File: src/rtl/regfile_write_arbiter.sv
// regfile_write_arbiter: round-robin arbiter sharing the register file
// write port among `clients` valid/ready requesters, one write per cycle.
// Build option RF_ARB_CLEAR_EN adds a clear walk that zero-fills all
// `size` entries and locks out clients while it runs.
// Ports:
//   clk, rst_n          clock, synchronous active-low reset
//   req_valid/ready     per-client handshake (ready is one-hot or zero)
//   req_index/data      per-client packed index and data
//   writeEn/Index/Data  registered register-file write port
//   clear_start         pulse requesting a zero-fill
//   clear_busy          clear walk in progress
module regfile_write_arbiter #(
    parameter int clients = 4,
    parameter int width   = 32,
    parameter int n       = 5,
    parameter int size    = 32
) (
    input  logic                     clk,
    input  logic                     rst_n,
    input  logic [clients-1:0]       req_valid,
    output logic [clients-1:0]       req_ready,
    input  logic [clients*n-1:0]     req_index,
    input  logic [clients*width-1:0] req_data,
    output logic                     writeEn,
    output logic [n-1:0]             writeIndex,
    output logic [width-1:0]         writeData,
    input  logic                     clear_start,
    output logic                     clear_busy
);

    localparam int PW = (clients > 1) ? $clog2(clients) : 1;

    logic [PW-1:0]    ptr;
    logic [PW-1:0]    grantIdx;
    logic [PW-1:0]    nextPtr;
    logic             anyGrant;
    logic             canGrant;
    logic             inClear;
    logic [n-1:0]     selIndex;
    logic [width-1:0] selData;

`ifdef RF_ARB_CLEAR_EN
    localparam int CW = $clog2(size + 1);

    typedef enum logic {IDLE, CLEAR} state_t;

    state_t        state;
    // counter holds the next index to issue; reaching size means done
    logic [CW-1:0] counter;
    logic          clearWrite;
    logic [n-1:0]  clearIndex;

    assign inClear    = (state == CLEAR);
    assign clear_busy = inClear;
    assign clearWrite = (state == IDLE) ? clear_start
                                        : (counter != CW'(size));
    assign clearIndex = (state == IDLE) ? '0 : n'(counter);
`else
    logic unusedClearStart;
    localparam int unusedSize = size;

    assign unusedClearStart = clear_start;
    assign inClear          = 1'b0;
    assign clear_busy       = 1'b0;
`endif

    assign canGrant = rst_n && !inClear;

    // Rotating priority: first look at clients at or above ptr, then
    // wrap around to the lowest-numbered valid client.
    always_comb begin
        req_ready = '0;
        anyGrant  = 1'b0;
        grantIdx  = '0;
        selIndex  = '0;
        selData   = '0;
        for (int c = 0; c < clients; c++) begin
            if (!anyGrant && canGrant && req_valid[c]
                && c >= int'(ptr)) begin
                anyGrant     = 1'b1;
                req_ready[c] = 1'b1;
                grantIdx     = PW'(c);
                selIndex     = req_index[c*n +: n];
                selData      = req_data[c*width +: width];
            end
        end
        for (int c = 0; c < clients; c++) begin
            if (!anyGrant && canGrant && req_valid[c]) begin
                anyGrant     = 1'b1;
                req_ready[c] = 1'b1;
                grantIdx     = PW'(c);
                selIndex     = req_index[c*n +: n];
                selData      = req_data[c*width +: width];
            end
        end
    end

    assign nextPtr = (int'(grantIdx) == clients - 1) ? '0
                                                     : grantIdx + 1'b1;

    always_ff @(posedge clk) begin
        if (!rst_n) begin
            ptr        <= '0;
            writeEn    <= 1'b0;
            writeIndex <= '0;
            writeData  <= '0;
`ifdef RF_ARB_CLEAR_EN
            state      <= IDLE;
            counter    <= '0;
`endif
        end else begin
            writeEn <= 1'b0;
            if (anyGrant) begin
                ptr        <= nextPtr;
                writeEn    <= 1'b1;
                writeIndex <= selIndex;
                writeData  <= selData;
            end
`ifdef RF_ARB_CLEAR_EN
            else if (clearWrite) begin
                writeEn    <= 1'b1;
                writeIndex <= clearIndex;
                writeData  <= '0;
            end

            unique case (state)
                IDLE: begin
                    if (clear_start) begin
                        state <= CLEAR;
                        // a same-cycle client write goes out first,
                        // so index 0 is issued one cycle later
                        counter <= anyGrant ? '0 : CW'(1);
                    end
                end
                CLEAR: begin
                    if (counter == CW'(size)) begin
                        state   <= IDLE;
                        counter <= '0;
                    end else begin
                        counter <= counter + 1'b1;
                    end
                end
                default: state <= IDLE;
            endcase
`endif
        end
    end

endmodule
File: config.mk
export PLATFORM = asap7
export DESIGN_NAME = regfile_write_arbiter
export DESIGN_NICKNAME = d
export VERILOG_FILES = /design/src/rtl/regfile_write_arbiter.sv
export SDC_FILE = /design/constraint.sdc
export NUM_CORES = 1
export LEC_CHECK = 0
export BUFFER_PORTS_ARGS = -buffer_cell BUFx2_ASAP7_75t_R
export CORE_ASPECT_RATIO = 1.75
export CORE_MARGIN = 1
export CORE_UTILIZATION = 30
export CORNER = BC
export DETAILED_ROUTE_END_ITERATION = 8
export GPL_TIMING_DRIVEN = 0
export SLEW_MARGIN = 25
export SYNTH_ARGS = -nofsm -noshare
export SYNTH_HDL_FRONTEND = slang
export SYNTH_SLANG_ARGS = --single-unit
File: constraint.sdc
# times in ps, capacitances in fF
create_clock -name clk -period 230 [get_ports clk]
set_input_delay 11.5 -clock clk [delete_from_list [all_inputs] [get_ports clk]]
set_output_delay 11.5 -clock clk [all_outputs]
set_load 10 [all_outputs]
==> metrics.txt, run 1 <==
Post-layout nets 684; clk_skew 1.97 ps; starting density of the core 0.306; Area after DPL 57.9 um2; Data arrival, critical path 212 ps; worst relative slew slack 0.869; Layout Cells excl Fill 641; # IOs 198; Via-to-Cell Ratio 6.92; clk sinks 40; global-route wire length before repair 2.21 mm; ant diodes 0; Worst R2R Path Depth 8; Setup TNS Final 0 ps; DRC 0; largest area contributor in the netlist DFFHQNx1; CP max FO 10; leak pwr 36.1 nW; Fin. Hold Viols 0; DRT iter0 DRCs 92; Main synth FF type DFFHQNx1; reg-to-reg endpoint writeIndex[2]; fraction of layout cells with a size suffix above 1 0.660; Area Overhead vs Synth 46.1%; number of port buffers 194; Syn Inst Count 323; Design Area, Final 59.2 um2; Max IR drop VDD 2.94 mV; largest net degree at the start of global routing 20; Synth warnings 1; post-synthesis cell type count 25; Overall Global Routing Usage 0.0967; GRT Residual Overflow 0; asr flop ratio synth 0; status finished, final reports clean; drt pass-1 iters 4; synth top area cells DFFHQNx1 29%, AO222x2 15%, OA211x2 12%, OR3x1 8.6%, AO221x1 7.6%; share of the yosys chip area belonging to registers 0.288; most numerous cell in the Yosys netlist INVx1; Final Max Tran Viols 0; pwr dens 15000 nW/um2; Seq cells post-synth 40; vias in the first global route 4465; die area 187 um2; root buffer cell BUFx4; crit path kind reg2out; Die Ht 17.4 um; period utilization 0.970; H-tree depth 2; final core occ 0.447; fmax 4.48 GHz; CTS tree done; Synth top area share 0.288; Rows 56; syn_area_per_cell 0.125 um2; unrepaired setup endpoints after global routing no; CP Launch Type flip-flop; clk slew on worst S/H paths 18 ps; Syn Std Cell Area 40.5 um2; register-to-register setup slack 17 ps; Num CTS Buffers 5; max_cap viols 0; crit path capture type output port; hold path endpoint writeData[27]; Tmin final 223 ps; core area 132 um2; Mapped Nets 478; CTS Buffer Depth 2; worst skew pair latency 42 ps; DP Wirelength 1.25 mm; GP Congestion 0.551; wire length per cell 2.39 um; antenna-violating nets left 0; Die Wd 10.8 um; Total Routed Length 1.53 mm; top post-synthesis cells by count 45 x INVx1, 41 x OA211x2, 40 x DFFHQNx1, 40 x OR3x1, 35 x AO222x2; required time of the worst setup path 219 ps; HP Start req_data[27]; path type of the worst min-delay path in2reg; Hold Path Depth 3; Final Setup Violations 0; Via Count 4437; Worst Tran Pin Value 41.8 ps; R2R Path Start ptr[0]; placed cells 629
worst max-delay path by stage:
stage / slack [ps] / endpoint / start
global placement: 25 / writeIndex[2] / ptr[0]
CTS: 7 / req_ready[1] / ptr[0]
detailed placement: 25 / writeData[29] / ptr[0]
finish: 7 / req_ready[1] / ptr[0]
floorplan: 31 / writeData[0] / ptr[1]
global route: 2 / req_ready[1] / ptr[0]
cells in the final DEF (no fill, tap or decap):
cell      netlist  final
BUFx4f          2      5
BUFx2          24    220
AND4x1          3      3
OR3x1          40     40
DFFHQNx2        0      1
BUFx4           0      5
BUFx6f          4      5
BUFx3           9     10
OA21x2         18     18
AO222x2        35     35
AOI211x1        1      1
OAI21x1         1      1
OA211x2        41     41
AND2x2          7      7
AND3x1          3      3
NOR2x1          1      1
OA31x2          1      1
AO21x1         19     19
AO21x2          1      1
TIELOx1         1      1
INVx1          45     45
AOI21x1         2      2
AO32x1          1      1
AO221x1        21     21
OR5x1           1      1
DFFHQNx1       40     39
NAND2x1         2      2
logic make-up (layout without fill, tap and decap cells):
kind of cell / count (synthesis) / after routing / synth area share
AOI/OAI and AO/OA: 141 / 141 / 0.455
buffers and inverters: 84 / 290 / 0.131
DFF: 40 / 40 / 0.288
other: 1 / 1 / 0.00108
and+or+nand+nor: 57 / 57 / 0.125
per-stage QoR:
step                hold WS (ps)  power [W]  setup WS, ps
finish                      1.21   0.000887          6.89
global route              0.0220   0.000910          1.63
CTS                       0.0134   0.000889          6.71
detailed placement          47.0   0.000731          24.8
global placement            46.6   0.000729          25.2
floorplan                   34.3   0.000611          30.5
registers in the layout, indices dropped and copies added, names as in the netlist:
name	flops
writeIndex	5
writeEn	1
ptr	2
writeData	32
area by class of cell:
| type | count | area, um2 |
|---|---|---|
| Inverter | 45 | 1.97 |
| Tap cell | 112 | 3.27 |
| Fill cell | 782 | 73.1 |
| Buffer | 37 | 3.19 |
| Tie cell | 1 | 0.0437 |
| Clock buffer | 7 | 0.744 |
| Timing Repair Buffer | 201 | 14.8 |
| Multi-Input combinational cell | 198 | 23.5 |
| Sequential cell | 40 | 11.7 |
per-layer routing:
metal | wire [um] | GRT usage
M3 | 782 | 0.211
M5 | 137 | 0.0539
M2 | 462 | 0.177
M7 | 0 | 0
M6 | 0 | 0
M4 | 151 | 0.0267
report_power, final:
part           internal (W)  switching [W]
Clock             0.0000732      0.0000869
Sequential         0.000297     0.00000773
Combinational      0.000197       0.000224
worst max-delay path, cell delays in order (launching register included):
cell,delay (ps)
DFFHQNx2,49
BUFx6f,17
INVx1,7
OA21x2,19
AO21x2,19
BUFx2,23
BUFx2,31
repair_timing:
| action | in CTS | in global routing |
|---|---|---|
| setup buffers | 2 | 0 |
| gates resized for setup | 4 | 1 |
| hold endpoints to repair | 1 | 4 |
| setup endpoints to repair | 2 | 1 |
| hold buffers | 1 | 4 |
No activity file was read; power rests on OpenSTA's default activity.
==> run 2, diff against run 1 <==
Settings changed: REMOVE_ABC_BUFFERS set to 1.
Clock period 230 ps to 290 ps, I/O delays scaled along.
==> run 2 against run 1 <==
- hold slack gained 2.7 ps
- global-route usage shrank 0.62 points
- via count shrank 3.2%
- flip-flop and latch count is the same
- utilization shrank 2.3 points
- sequential power shrank 20%
- clock power shrank 21%
- die area is the same
- critical path depth shrank 1
- routed wire length shrank 5.6%
- sequential share of layout area grew 1.0 points
- critical path type unchanged
- largest cell class unchanged
==> metrics.txt, run 2 (synthesis results as in run 1) <==
placed cells 594; register with the most flip-flops writeData; Buf/Inv on CP 1; core area 132 um2; Design Area, Final 56.1 um2; CP max FO 38; Slowest-stage cell, CP OA21x2; critical path's top delay family compound AO/OA/AOI/OAI gates; vias in the first global route 4230; Overall Global Routing Usage 0.0905; multi-input logic area 23.8 um2; Hold Worst Slack 3.87 ps; wire length on M3 714 um; fraction of layout cells with a size suffix above 1 0.633; WL M2 443 um; CTS tree done; Final Max Tran Viols 0; Worst Tran Pin Value 132 ps; drt pass-1 iters 4; Largest register FFs 32; Max IR drop VDD 2.71 mV; CP max stage delay 57 ps; crit path capture type output port; Final Setup Violations 0; root buffer cell BUFx4; Post-layout nets 645; Die Wd 10.8 um; CTS Buffer Depth 2; final core occ 0.424; Fin. Hold Viols 0; fmax 3.80 GHz; M4 WL 135 um; DRT iter0 DRCs 182; biggest regs writeData x32, writeIndex x5, ptr x2; Via-to-Cell Ratio 7.12; most common cell after layout, fill and taps aside BUFx2; Area Overhead vs Synth 38.6%; Area after DPL 55.1 um2; die area 187 um2; crit path kind reg2out; Via Count 4293; # IOs 198; register area 11.7 um2; largest net degree at the start of global routing 50; ant diodes 0; Data arrival, critical path 249 ps; global-route wire length before repair 2.09 mm; leak pwr 33.5 nW; pwr dens 12300 nW/um2; starting density of the core 0.306; Layout Cells excl Fill 603; path type of the worst min-delay path in2reg; Rows 56; # fillers 772; Die Ht 17.4 um; Num CTS Buffers 5; clk sinks 40; GRT Residual Overflow 0; worst relative slew slack 0.587; number of port buffers 195; clk_skew 1.88 ps; clk slew on worst S/H paths 18 ps; worst-path cell chain NAND2x1 -> AND3x1 -> OA21x2 -> AO21x1 -> BUFx2; Total Routed Length 1.45 mm; CP Launch Type flip-flop; wire length per cell 2.40 um; Tmin final 263 ps; required time of the worst setup path 276 ps; GP Congestion 0.554; commonest non-fill, non-tap cells in the layout 197 x BUFx2, 45 x INVx1, 41 x OA211x2; postcts setup bufs 0; DRC 0; worst skew pair latency 42 ps; max_cap viols 0; antenna-violating nets left 0; H-tree depth 2; DP Wirelength 1.06 mm; unrepaired setup endpoints after global routing no; status finished, final reports clean; period utilization 0.907
==> run 2: changes by cell type in the layout (fill, tap and decap cells not counted), sizes merged <==
cell	delta
BUF	-39
OA31	+1
==> run 2: area by class of cell <==
class,count,area share
multi-input combinational,199,0.424
inverter,45,0.0351
timing repair buffer,198,0.261
sequential,40,0.208
tap,112,0.0582
tie,1,0.000779
clock buffer,8,0.0138
==> run 2: timing repair <==
item,CTS,global route
endpoints found under the setup margin,1,1
hold buffers,0,0
gates cloned,0,1
resized for setup,1,1
==> run 2: path summary, 6_finish.rpt <==
| check | start | to | slack, ps | cells after the start |
|---|---|---|---|---|
| max | ptr[0] | req_ready[2] | 27 | 5 |
| min | req_data[31] | writeData[31] | 4 | 3 |
| max reg2reg | ptr[1] | writeData[25] | 60 | 4 |
| min reg2reg | ptr[0] | ptr[0] | 61 | 2 |
==> run 2: worst reg2reg max path: stages (launching register included) <==
cell,delay (ps)
DFFHQNx1,59
OAI21x1,17
OA211x2,61
AO222x2,71
OA211x2,23
==> run 2: metal layers <==
metal,global-route usage,part of all wire,vias up
M1,-,-,1604
M2,0.164,0.31,2192
M3,0.193,0.49,347
M4,0.0249,0.093,150
M5,0.0574,0.11,0
M6,0,0,0
M7,0,0,-
==> run 2: per-stage QoR <==
stage	worst slack [ps]	setup TNS [ps]	total power [W]
after floorplan	29.3	0	0.000469
after global placement	-99.1	-3644	0.000567
after global routing	19.3	0	0.000708
final	26.9	0	0.000688
after detailed placement	-25.0	-459	0.000568
after CTS	7.96	0	0.000691
==> run 2: report_power, final <==
group	internal, W	total [W]	switching [W]
logic	0.000147	0.000318	0.000171
registers	0.000236	0.000243	0.00000766
clock network	0.0000585	0.000127	0.0000684
total	0.000441	0.000688	0.000247
